### src/rtl/uart_pkg.sv
// Shared UART constants, FSM state encoding and frame-length helper
// for the transmit scheduler.
package uart_pkg;

    localparam int unsigned N_TICKS     = 16;
    localparam int unsigned DEF_NB_DATA = 8;
    localparam int unsigned DEF_NB_STOP = 1;

    typedef enum logic [2:0] {
        ST_IDLE   = 3'b001,
        ST_LAUNCH = 3'b010,
        ST_WAIT   = 3'b100
    } state_t;

    // Start bit + data bits + stop bits at 16 ticks each, plus idle guard ticks.
    function automatic int unsigned frame_ticks(input int unsigned nb_data,
                                                input int unsigned nb_stop,
                                                input int unsigned n_guard);
        return N_TICKS * (1 + nb_data + nb_stop) + n_guard;
    endfunction

endpackage

### src/rtl/rr_arbiter.sv
// Combinational round-robin arbiter: priority starts just above pointer
// and ascends with wrap-around; grant is one-hot or zero.
module rr_arbiter #(
    parameter int unsigned N_REQ = 4,
    parameter int unsigned PW    = (N_REQ > 1) ? $clog2(N_REQ) : 1
) (
    input  logic [N_REQ-1:0] req,
    input  logic [PW-1:0]    pointer,
    output logic [N_REQ-1:0] grant
);

    logic [N_REQ-1:0] hi_grant;
    logic [N_REQ-1:0] lo_grant;
    logic             hi_found;
    logic             lo_found;

    // Requests above the pointer win; otherwise the lowest one at or below it.
    always_comb begin
        hi_grant = '0;
        lo_grant = '0;
        hi_found = 1'b0;
        lo_found = 1'b0;
        for (int unsigned i = 0; i < N_REQ; i++) begin
            if (req[i]) begin
                if (i > 32'(pointer)) begin
                    if (!hi_found) begin
                        hi_grant[i] = 1'b1;
                        hi_found    = 1'b1;
                    end
                end else if (!lo_found) begin
                    lo_grant[i] = 1'b1;
                    lo_found    = 1'b1;
                end
            end
        end
        grant = hi_found ? hi_grant : lo_grant;
    end

endmodule

### src/rtl/uart_tx_scheduler.sv
// Shares one uart_tx between N_REQ byte requesters: round-robin pick,
// one start pulse per frame, then holds off for a full frame plus guard ticks.
module uart_tx_scheduler
    import uart_pkg::*;
#(
    parameter int unsigned N_REQ         = 4,
    parameter int unsigned NB_DATA       = DEF_NB_DATA,
    parameter int unsigned NB_STOP       = DEF_NB_STOP,
    parameter int unsigned N_GUARD_TICKS = 2
) (
    input  logic                     i_clock,
    input  logic                     i_reset,
    input  logic                     i_tick,
    input  logic [N_REQ-1:0]         i_req,
    input  logic [N_REQ*NB_DATA-1:0] i_data,
    output logic [N_REQ-1:0]         o_grant,
    output logic                     o_start,
    output logic [NB_DATA-1:0]       o_data,
    output logic                     o_busy,
    output logic                     o_done
);

    localparam int unsigned FRAME_TICKS = frame_ticks(NB_DATA, NB_STOP, N_GUARD_TICKS);
    localparam int unsigned CW          = $clog2(FRAME_TICKS);
    localparam int unsigned PW          = (N_REQ > 1) ? $clog2(N_REQ) : 1;
    localparam logic [CW-1:0] LAST_TICK = CW'(FRAME_TICKS - 1);

    state_t             state;
    state_t             state_next;
    logic [CW-1:0]      count;
    logic [N_REQ-1:0]   sel;
    logic [N_REQ-1:0]   arb_grant;
    logic [PW-1:0]      last_grant;
    logic [PW-1:0]      arb_idx;
    logic [NB_DATA-1:0] data_q;
    logic [NB_DATA-1:0] arb_byte;
    logic               frame_end;

    rr_arbiter #(
        .N_REQ (N_REQ),
        .PW    (PW)
    ) u_arb (
        .req     (i_req),
        .pointer (last_grant),
        .grant   (arb_grant)
    );

    always_comb begin
        arb_idx  = '0;
        arb_byte = '0;
        for (int unsigned i = 0; i < N_REQ; i++) begin
            if (arb_grant[i]) begin
                arb_idx  = PW'(i);
                arb_byte = i_data[i*NB_DATA +: NB_DATA];
            end
        end
    end

    assign frame_end = (state == ST_WAIT) && i_tick && (count == LAST_TICK);

    always_ff @(posedge i_clock) begin
        if (i_reset) state <= ST_IDLE;
        else         state <= state_next;
    end

    always_comb begin
        state_next = ST_IDLE;
        case (state)
            ST_IDLE:   state_next = (|i_req) ? ST_LAUNCH : ST_IDLE;
            ST_LAUNCH: state_next = ST_WAIT;
            ST_WAIT:   state_next = frame_end ? ST_IDLE : ST_WAIT;
            default:   state_next = ST_IDLE;
        endcase
    end

    // Byte and winner are captured in IDLE so later input changes cannot disturb the frame.
    always_ff @(posedge i_clock) begin
        if (i_reset) begin
            count      <= '0;
            sel        <= '0;
            last_grant <= PW'(N_REQ - 1);
            data_q     <= '1;
        end else begin
            case (state)
                ST_IDLE: begin
                    if (|i_req) begin
                        sel        <= arb_grant;
                        last_grant <= arb_idx;
                        data_q     <= arb_byte;
                    end
                end
                ST_LAUNCH: count <= '0;
                ST_WAIT:   if (i_tick) count <= count + CW'(1);
                default:   count <= '0;
            endcase
        end
    end

    always_comb begin
        o_start = (state == ST_LAUNCH);
        o_grant = o_start ? sel : '0;
        o_busy  = (state == ST_LAUNCH) || (state == ST_WAIT);
        o_done  = frame_end && !i_reset;
        o_data  = data_q;
    end

endmodule

### config.mk
export PLATFORM = asap7
export DESIGN_NAME = uart_tx_scheduler
export DESIGN_NICKNAME = d
export VERILOG_FILES = /design/src/rtl/uart_pkg.sv /design/src/rtl/rr_arbiter.sv /design/src/rtl/uart_tx_scheduler.sv
export SDC_FILE = /design/constraint.sdc
export NUM_CORES = 1
export LEC_CHECK = 0
export ABC_AREA = 1
export BUFFER_PORTS_ARGS = -buffer_cell BUFx2_ASAP7_75t_R
export CAP_MARGIN = 10
export CELL_PAD_IN_SITES_DETAIL_PLACEMENT = 1
export CELL_PAD_IN_SITES_GLOBAL_PLACEMENT = 1
export CORE_AREA = 1 1 10.6 10.8
export CORNER = TC
export CTS_CLUSTER_DIAMETER = 30
export DETAILED_ROUTE_END_ITERATION = 10
export DIE_AREA = 0 0 11.6 11.8
export GPL_ROUTABILITY_DRIVEN = 1
export GPL_TIMING_DRIVEN = 0
export HOLD_SLACK_MARGIN = 10.0
export PLACE_DENSITY = 0.61
export SYNTH_ARGS = -nofsm -noshare
export SYNTH_HDL_FRONTEND = slang
export SYNTH_HIERARCHICAL = 1
export SYNTH_MINIMUM_KEEP_SIZE = 0
export SYNTH_SLANG_ARGS = --single-unit
### constraint.sdc
# times in ps, capacitances in fF
create_clock -name i_clock -period 560 [get_ports i_clock]
set_input_delay 84 -clock i_clock [delete_from_list [all_inputs] [get_ports i_clock]]
set_output_delay 84 -clock i_clock [all_outputs]
set_load 1 [all_outputs]
==> results of run 1 <==
==> sequential cells by signal (all words and copies together), names as in the netlist <==
| register | count |
|---|---|
| count | 8 |
| last_grant | 2 |
| state | 3 |
| o_data | 8 |
| sel | 4 |
==> final cells by class <==
class | instances | area [sq um]
clock buffer | 4 | 0.292
multi-input combinational | 155 | 16.8
tap | 72 | 2.10
buffer | 11 | 1.21
fill | 607 | 59.0
timing repair buffer | 52 | 3.79
inverter | 51 | 2.35
sequential | 25 | 7.29
==> layer usage <==
| metal | routed length (um) | up-vias | share of wire (%) |
|---|---|---|---|
| M1 | - | 882 | - |
| M2 | 241 | 1003 | 43 |
| M3 | 253 | 75 | 45 |
| M4 | 45 | 24 | 8.0 |
| M5 | 22 | 0 | 3.9 |
| M6 | 0 | 0 | 0 |
| M7 | 0 | - | 0 |
==> cells by family (layout without fill, tap and decap cells) <==
| group | count (synthesis) | count (layout) | share of synthesized area [%] |
|---|---|---|---|
| flip-flops | 25 | 25 | 26.3 |
| AND/OR/NAND/NOR | 89 | 89 | 32.4 |
| AO/OA/AOI/OAI | 66 | 66 | 28.4 |
| buffers and inverters | 62 | 118 | 12.8 |
==> cell usage in the layout (no fill, tap or decap) <==
cell	netlist	layout
BUFx2	3	59
INVx1	46	46
NOR2x1	32	32
AOI21x1	25	25
DFFHQNx1	25	25
OAI21x1	22	22
NAND2x1	20	20
OR3x1	10	10
NAND3x1	9	9
AOI22x1	8	8
AO21x1	7	7
NAND2x2	6	6
BUFx3	5	5
AND3x1	5	5
INVx2	4	4
BUFx6f	2	2
NOR2x2	2	2
AND3x2	2	2
AOI211x1	2	2
AND2x2	1	1
AND4x1	1	1
OR4x2	1	1
INVx5	1	1
BUFx12f	1	1
OAI22x1	1	1
OA21x2	1	1
==> worst paths after layout <==
check | to | depth (start not counted) | slack (ps)
max reg2reg | o_data[6] | 11 | 215
min reg2reg | count[1] | 1 | 55
min | o_data[2] | 3 | 47
max | o_done | 6 | 207
==> worst register-to-register path, stage delays in order, from the launching register on <==
cell      delay [ps]
DFFHQNx1          58
INVx1             36
NOR2x1            35
AOI211x1          30
NOR2x1            23
OAI21x1           15
BUFx2             30
BUFx3             39
AOI21x1           20
AOI22x1           18
NOR2x1            15
OAI21x1           15
==> where the power goes <==
group	leakage (nW)	total (W)	internal, W	switching (W)
registers	5.56	0.0000697	0.0000655	0.00000420
logic	19.8	0.000104	0.0000393	0.0000646
clock network	0.273	0.0000240	0.00000733	0.0000166
total	25.7	0.000198	0.000112	0.0000854
==> per-stage QoR <==
stage	utilization [%]	instances	total power, W
6_report	36.5	370	0.000198
3_5_place_dp	36.1	366	0.000178
5_1_grt	36.5	370	0.000207
2_1_floorplan	-	242	0.000158
4_1_cts	36.5	370	0.000200
3_3_place_gp	36.1	366	0.000178
==> summary.txt, run 1 <==
status -> complete, no violations
top post-synthesis cells by area -> DFFHQNx1, AOI21x1, NOR2x1
Area Overhead vs Synth -> 22.3%
Seq/Total Area, Yosys -> 26.3%
Critical Path AT -> 269 ps
period utilisation layout -> 63.0%
max cap viols -> 0
Final Setup Violations -> 0
I/O Buffers -> 52
die height -> 11.8 um
Final GP Congestion -> 0.515
setup_tns -> 0 ps
DP HPWL -> 487 um
io pins -> 54
post-synth top area share -> 26.3%
final instance area -> 33.9 sq um
clock buffer depth -> 2
Antenna Violating Nets Remaining -> 0
RSZ-0062 raised after global routing -> no
nets@finish -> 338
Hold Crit Start -> i_data[26]
vias per cell -> 5.36
CP endpoint kind -> primary output
Clock Tree Root -> BUFx2
Syn. warnings -> 33
final setup skew -> 4.75 ps
Buf/Inv on CP -> 1
pin count of the biggest net entering global routing -> 14
total track usage -> 5.32%
hold crit path type -> in -> reg
Synth Register Bits -> 25
GR Layer Usage M4 -> 2.21%
First-pass DRT Iterations -> 2
startpoint types -> register
Residual DRC -> 0
CP Cell Sequence -> NAND2x1, NOR2x1, AND2x2, NAND3x1, NOR2x1, BUFx2
CP Max Fanout -> 4
clock slew at reported path FFs -> 45 ps
WP data required -> 476 ps
GR Util M2 -> 11.6%
P per Cell Area -> 5830 nW/um^2
gr busiest metal -> M2
final hold vios -> 0
Die ar. -> 137 sq um
Commonest cells post-synth -> INVx1, NOR2x1, AOI21x1, DFFHQNx1, OAI21x1
crit path time final -> 353 ps
CP top delay family -> simple AND/OR/NAND/NOR gates
grt total ovfl -> 0
worst skew pair latency -> 51 ps
Die W -> 11.6 um
Detailed Route Iter0 Violations -> 9
H-tree depth -> 1
Gate Count Post-Synth -> 242
worst setup margin -> 207 ps
Lkg Pwr -> 25.7 nW
n_diodes -> 0
Synthesized Nets -> 281
Worst path slowest cell -> DFFHQNx1
clk sinks -> 25
worst setup path class -> reg -> out
top-count cell post-synth -> INVx1
crit-path most repeated cell -> NOR2x1
total core area -> 92.9 sq um
cts hold-fix bufs -> 0
clock buffer count from CTS -> 3
Placed Area -> 33.6 sq um
setup bufs post-CTS -> 0
worst hold slack -> 47.1 ps
Avg Cell Area, Syn -> 0.114 sq um
Critical path origin -> state[0]
Slew headroom -> 79.5%
Slew Viols, Final -> 0
Yosys top cell by area -> DFFHQNx1
Worst-Margin Slew -> 65.6 ps
Initial Util -> 29.8%
CTS tree -> done
first-pass GRT wire length -> 951 um
vias in the first global route -> 2149
Post-Route WL -> 563 um
post-CTS sizing -> 0
total number of vias -> 1984
synth unique cells -> 26
Async S/R FF share, synth -> 0%
FMAX -> 2830 MHz
M3 Track Usage GR -> 10.5%
layout cell share with drive strength beyond 1 -> 28.5%
origin of the critical flop-to-flop path -> last_grant[1]
row count -> 36
Worst VDD drop -> 1100 uV
post-DR wirelength/cell -> 1.52 um
ys flop type -> DFFHQNx1
Setup WS pre-CTS -> 193 ps
max incr delay on CP -> 82 ps
cell area after synthesis -> 27.7 sq um
Power figures use the tool's default switching activity.
==> run 2, diff against run 1 <==
- PLACE_DENSITY: 0.61 -> 0.63
- clock period: 560 -> 320 ps (I/O delays scaled with it)
==> run 2 against run 1 <==
  * Worst setup slack worse by 190 ps
  * Utilization increased by 1.2 points
  * Critical endpoint unchanged
  * Highest routed layer unchanged
  * Wire length is 4.6% higher
  * Cell area increased by 3.3%
==> summary.txt, run 2 (synthesis results as in run 1) <==
status -> complete, no violations
Worst VDD drop -> 1650 uV (+50%)
Slew headroom -> 80.6% (+1.1 points)
n_diodes -> 0 (unchanged)
clock buffer depth -> 2 (unchanged)
crit path time final -> 307 ps
P per Cell Area -> 10300 nW/um^2 (+77%)
Post-Layout Cell Count -> 376 (+1.6%)
CP Max Fanout -> 5 (+1)
first-pass GRT wire length -> 994 um (+4.5%)
Residual DRC -> 0 (unchanged)
Critical Path AT -> 259 ps (-10 ps)
Area Overhead vs Synth -> 26.4%
worst hold path depth -> 3 (unchanged)
startpoint types -> register
CP endpoint kind -> primary output
nets@finish -> 344 (+1.8%)
Antenna Violating Nets Remaining -> 0 (unchanged)
Lkg Pwr -> 27.8 nW (+8.4%)
RSZ-0062 raised after global routing -> no
H-tree depth -> 1 (unchanged)
total number of vias -> 2027 (+2.2%)
clock slew at reported path FFs -> 44 ps (about the same)
Die ar. -> 137 sq um (unchanged)
grt total ovfl -> 0 (unchanged)
Critical path origin -> state[1]
post-DR wirelength/cell -> 1.57 um (+2.9%)
final hold vios -> 0 (unchanged)
final setup skew -> 5.38 ps (+0.636 ps)
total core area -> 92.9 sq um (unchanged)
vias in the first global route -> 2187 (+1.8%)
Worst Hold Endpoint -> o_data[4]
First-pass DRT Iterations -> 2 (unchanged)
hold crit path type -> in -> reg
Slew Viols, Final -> 0 (unchanged)
Detailed Route Iter0 Violations -> 13 (+4)
DP HPWL -> 495 um (+1.7%)
commonest non-fill, non-tap cell in the layout -> BUFx2
period utilisation layout -> 95.9%
most frequent cells in the layout -> BUFx2, INVx1, NOR2x1
Final GP Congestion -> 0.517 (+0.43%)
I/O Buffers -> 52 (unchanged)
layout cell share with drive strength beyond 1 -> 31.6% (+3.1 points)
worst setup path class -> reg -> out
placed insts -> 366 (unchanged)
Die W -> 11.6 um (unchanged)
Initial Util -> 29.8% (unchanged)
origin of the critical flop-to-flop path -> last_grant[1]
worst hold slack -> 12.1 ps (-35.0 ps)
vias per cell -> 5.39 (+0.54%)
Crit Reg-Reg Endpoint -> o_data[6]
total track usage -> 5.51% (+0.19 points)
FMAX -> 3260 MHz
Final Setup Violations -> 0 (unchanged)
CTS tree -> done
Post-Route WL -> 589 um (+4.6%)
die height -> 11.8 um (unchanged)
Util after Layout -> 37.7% (+1.2 points)
pin count of the biggest net entering global routing -> 14 (unchanged)
row count -> 36 (unchanged)
clk sinks -> 25 (unchanged)
Reg2Reg Setup Slack -> 18 ps (-197 ps)
worst skew pair latency -> 51 ps (about the same)
Worst-Margin Slew -> 62.1 ps (-3.51 ps)
io pins -> 54 (unchanged)
reg2reg path depth -> 12 (+1)
Hold Crit Start -> i_data[28]
max cap viols -> 0 (unchanged)
Clock Tree Root -> BUFx2
WP data required -> 272 ps (-204 ps)
clock buffer count from CTS -> 3 (unchanged)
## run 2: cell types whose count changed in the layout (fill, tap and decap cells not counted)
| cell | change |
|---|---|
| NOR2x1 | -1 |
| INVx2 | +2 |
| DFFHQNx2 | +1 |
| BUFx12f | +2 |
| INVx1 | -3 |
| BUFx3 | +2 |
| INVx3 | +1 |
| DFFHQNx1 | -1 |
| NOR2x2 | +1 |
| BUFx6f | +2 |
## run 2: repair_timing
item,4_1_cts,5_1_grt
pin swaps,0,3
gates resized for setup,6,10
setup buffers,0,5
hold buffers,0,1
endpoints found under the hold margin,0,1
setup endpoints to repair,9,10
## run 2: per-stage QoR
| step | cell area [sq um] | TNS [ps] | power (W) | setup WS [ps] |
|---|---|---|---|---|
| floorplan | 27.7 | 0 | 0.000277 | 6.25 |
| global placement | 33.6 | -150 | 0.000311 | -20.1 |
| detailed placement | 33.6 | -169 | 0.000312 | -21.8 |
| CTS | 34.0 | 0 | 0.000353 | 0.289 |
| global route | 35.0 | 0 | 0.000377 | 0.548 |
| finish | 35.0 | 0 | 0.000360 | 13.1 |
## run 2: worst max-delay path by stage
| stage | end | slack [ps] | depth (start not counted) |
|---|---|---|---|
| CTS | o_done | 0.3 | 6 |
| global placement | o_data[0] | -20 | 11 |
| finish | o_done | 13 | 7 |
| floorplan | o_data[0] | 6 | 11 |
| detailed placement | o_data[0] | -22 | 11 |
| global route | o_data[6] | 0.5 | 12 |
## run 2: critical path: stages, from the launching register on
cell,delay (ps)
DFFHQNx1,61
BUFx6f,25
NAND2x1,12
NOR2x1,16
AND2x2,30
NAND3x1,23
NOR2x1,16
BUFx2,24
## run 2: power breakdown
group | switching (W) | internal (W)
combinational | 0.000118 | 0.0000793
clock | 0.0000285 | 0.0000128
sequential | 0.00000720 | 0.000115
total | 0.000154 | 0.000207
## run 2: area by class of cell
type	instances	area, sq um
Fill cell	648	57.9
Multi-Input combinational cell	155	16.9
Sequential cell	25	7.30
Timing Repair Buffer	58	4.30
Inverter	51	2.41
Tap cell	72	2.10
Buffer	11	1.69
Clock buffer	4	0.292
## run 2: layer usage
metal / wire length [um] / global-route usage (%)
M6: 0 / 0
M2: 240 / 11.2
M3: 288 / 11.6
M5: 22 / 1.78
M7: 0 / 0
M4: 37 / 2.27
==> run 3, diff against run 2 <==
- CORE_AREA: 1 1 10.6 10.8 -> 1 1 10 10.2
- DIE_AREA: 0 0 11.6 11.8 -> 0 0 11 11.2
- PLACE_DENSITY: 0.63 -> 0.65
- REMOVE_ABC_BUFFERS: not set -> 1
- SYNTH_HIERARCHICAL: 1 -> not set
- SYNTH_MINIMUM_KEEP_SIZE: 0 -> not set
==> run 3 against run 2 <==
  * Sequential power about the same
  * Critical endpoint unchanged
  * Critical path type unchanged
  * Via count decreased by 8.5%
  * Clock power increased by 27%
  * First-iteration DRC count increased to 3.8 times the previous value
  * Largest cell class unchanged
  * Cell count decreased by 10%
==> summary.txt, run 3 <==
hold crit path type -> in -> reg
P per Cell Area -> 9540 nW/um^2 (-7.4%)
CTS tree -> done
n_diodes -> 0 (unchanged)
worst hold path depth -> 3 (unchanged)
Die W -> 11 um (-5.2%)
top post-synthesis cells by area -> DFFHQNx1, NOR2x1, NAND2x1
Compound-Gate Fraction of Synth Area -> 24.1% (-4.3 points)
Util after Layout -> 39.1% (+1.4 points)
CP Max Fanout -> 3 (-2)
WP data required -> 272 ps (about the same)
cell area after synthesis -> 24.5 sq um (-12%)
worst setup margin -> 16.5 ps (+3.44 ps)
Slew headroom -> 68.1% (-13 points)
Yosys top cell by area -> DFFHQNx1
worst setup path class -> reg -> out
post-DR wirelength/cell -> 1.58 um (+0.67%)
layout cell share with drive strength beyond 1 -> 35.3% (+3.7 points)
Placed Area -> 29.7 sq um (-11%)
first-pass GRT wire length -> 896 um (-9.9%)
vias in the first global route -> 1986 (-9.2%)
Avg Cell Area, Syn -> 0.118 sq um (+3.3%)
io pins -> 54 (unchanged)
most frequent cells in the layout -> BUFx2, INVx1, DFFHQNx1
commonest non-fill, non-tap cell in the layout -> BUFx2
Die ar. -> 123 sq um (-10%)
vias per cell -> 5.49 (+1.7%)
post-synthesis simple-gate area fraction -> 35.7% (+3.3 points)
Worst VDD drop -> 2800 uV (+70%)
First-pass DRT Iterations -> 2 (unchanged)
Net Sw Frac -> 37.7% (-4.9 points)
Critical path origin -> count[7]
clock buffer depth -> 2 (unchanged)
Clock Tree Root -> BUFx2
Commonest cells post-synth -> INVx1, DFFHQNx1, NOR2x1
FMAX -> 3290 MHz (+1.1%)
status -> complete, no violations
post-synth top area share -> 29.8% (+3.5 points)
origin of the critical flop-to-flop path -> last_grant[1]
clock buffer count from CTS -> 3 (unchanged)
H-tree depth -> 1 (unchanged)
DP HPWL -> 428 um (-13%)
top-count cell post-synth -> INVx1
row count -> 33 (-8.3%)
Reg2Reg Setup Slack -> 24 ps (+6 ps)
pin count of the biggest net entering global routing -> 17 (+3)
worst skew pair latency -> 51 ps (about the same)
startpoint types -> register
grt total ovfl -> 0 (unchanged)
Setup WS pre-CTS -> -0.793 ps (+21.0 ps)
ys flop type -> DFFHQNx1
clock slew at reported path FFs -> 46 ps (about the same)
Crit Reg-Reg Endpoint -> o_data[1]
Synth Register Bits -> 25 (unchanged)
die height -> 11.2 um (-5.1%)
largest family of logic cells by synthesized area -> simple AND/OR/NAND/NOR gates
nets@finish -> 312 (-9.3%)
Residual DRC -> 0 (unchanged)
Seq/Total Area, Yosys -> 29.8% (+3.5 points)
Final GP Congestion -> 0.520 (+0.56%)
Gate Count Post-Synth -> 207 (-14%)
power share of the sequential group -> 40.2% (+6.4 points)
period utilisation layout -> 94.8% (-1.1 points)
max cap viols -> 0 (unchanged)
post-CTS sizing -> 0 (-6)
CP endpoint kind -> primary output
Post-Route WL -> 533 um (-9.5%)
reg2reg path depth -> 7 (-5)
worst hold slack -> 13.8 ps (+1.71 ps)
Logic pwr share -> 42.2% (-13 points)
I/O Buffers -> 53 (+1.9%)
Antenna Violating Nets Remaining -> 0 (unchanged)
Syn. warnings -> 1 (-97%)
RSZ-0062 raised after global routing -> no
final instance area -> 31.2 sq um (-11%)
Hold Crit Start -> i_data[22]
xor/xnor share of the synthesized area -> 0.656% (+0.66 points)
Clock power frac -> 17.6% (+6.1 points)
Slew Viols, Final -> 0 (unchanged)
crit path time final -> 303 ps (-3.44 ps)
Final Setup Violations -> 0 (unchanged)
NetSw -> 0.000112 W (-27%)
Detailed Route Iter0 Violations -> 49 (+36)
Async S/R FF share, synth -> 0% (unchanged)
clk sinks -> 25 (unchanged)
final setup skew -> 4.46 ps (-0.921 ps)
Worst-Margin Slew -> 102 ps (+40.1 ps)
total track usage -> 5.62% (+0.12 points)
final hold vios -> 0 (unchanged)
Worst Hold Endpoint -> o_data[6]
total core area -> 79.9 sq um (-14%)
post-synthesis adder-cell area fraction -> 0% (unchanged)
Lkg Pwr -> 24.3 nW (-13%)
synth unique cells -> 27 (+3.8%)
Area Overhead vs Synth -> 27.7%
Initial Util -> 30.6% (+0.83 points)
Critical Path AT -> 255 ps (-3 ps)
total number of vias -> 1854 (-8.5%)
internal power -> 0.000186 W (-10%)
## run 3: worst max path at each step
stage | end | slack [ps] | cells after the start
final | o_done | 17 | 6
after global routing | o_done | 5 | 6
after CTS | o_data[1] | 4 | 6
after detailed placement | o_data[7] | -0.8 | 9
after global placement | o_data[7] | -1 | 9
after floorplan | o_data[0] | 34 | 6
## run 3: repair_timing
action,CTS,global route
setup buffers,0,5
hold endpoints to repair,6,1
hold buffers,7,1
setup endpoints to repair,0,4
## run 3: through the flow
stage,std cells,power [W],setup TNS [ps]
global route,338,0.000311,0
finish,338,0.000298,0
CTS,332,0.000295,0
floorplan,202,0.000213,0
detailed placement,321,0.000243,-0.793
global placement,321,0.000243,-1.10
## run 3: worst max-delay path: stages, from the launching register on
cell,delay [ps]
DFFHQNx1,65
INVx1,25
AND4x1,35
AND4x1,31
NAND2x1,17
NOR2x1,12
BUFx2,20
## run 3: routing by layer
layer	up-vias	global-route usage [%]	routed length, um
M3	80	11.7	259
M7	-	0	0
M1	796	-	-
M5	0	1.06	16
M6	0	0	0
M2	955	11.3	208
M4	23	3.25	48
## run 3: power groups by stage
stage          clock [W]  combinational [W]  sequential [W]
2_1_floorplan          0          0.0000899        0.000123
3_3_place_gp           0           0.000119        0.000124
3_5_place_dp           0           0.000119        0.000124
4_1_cts        0.0000536           0.000121        0.000120
5_1_grt        0.0000559           0.000134        0.000121
6_report       0.0000525           0.000126        0.000120
## run 3: area by class of cell
type                       instances  area (sq um)
clock buffer                       4         0.423
inverter                          41          1.87
multi-input combinational        136          14.8
fill                             537          48.6
tap                               66          1.92
sequential                        25          7.29
timing repair buffer              66          4.94
## run 3: cell families after synthesis
group	Yosys count
xor gates and xnor gates	1
buffers and inverters	46
and+or+nand+nor	84
AOI/OAI and AO/OA	51
DFF	25
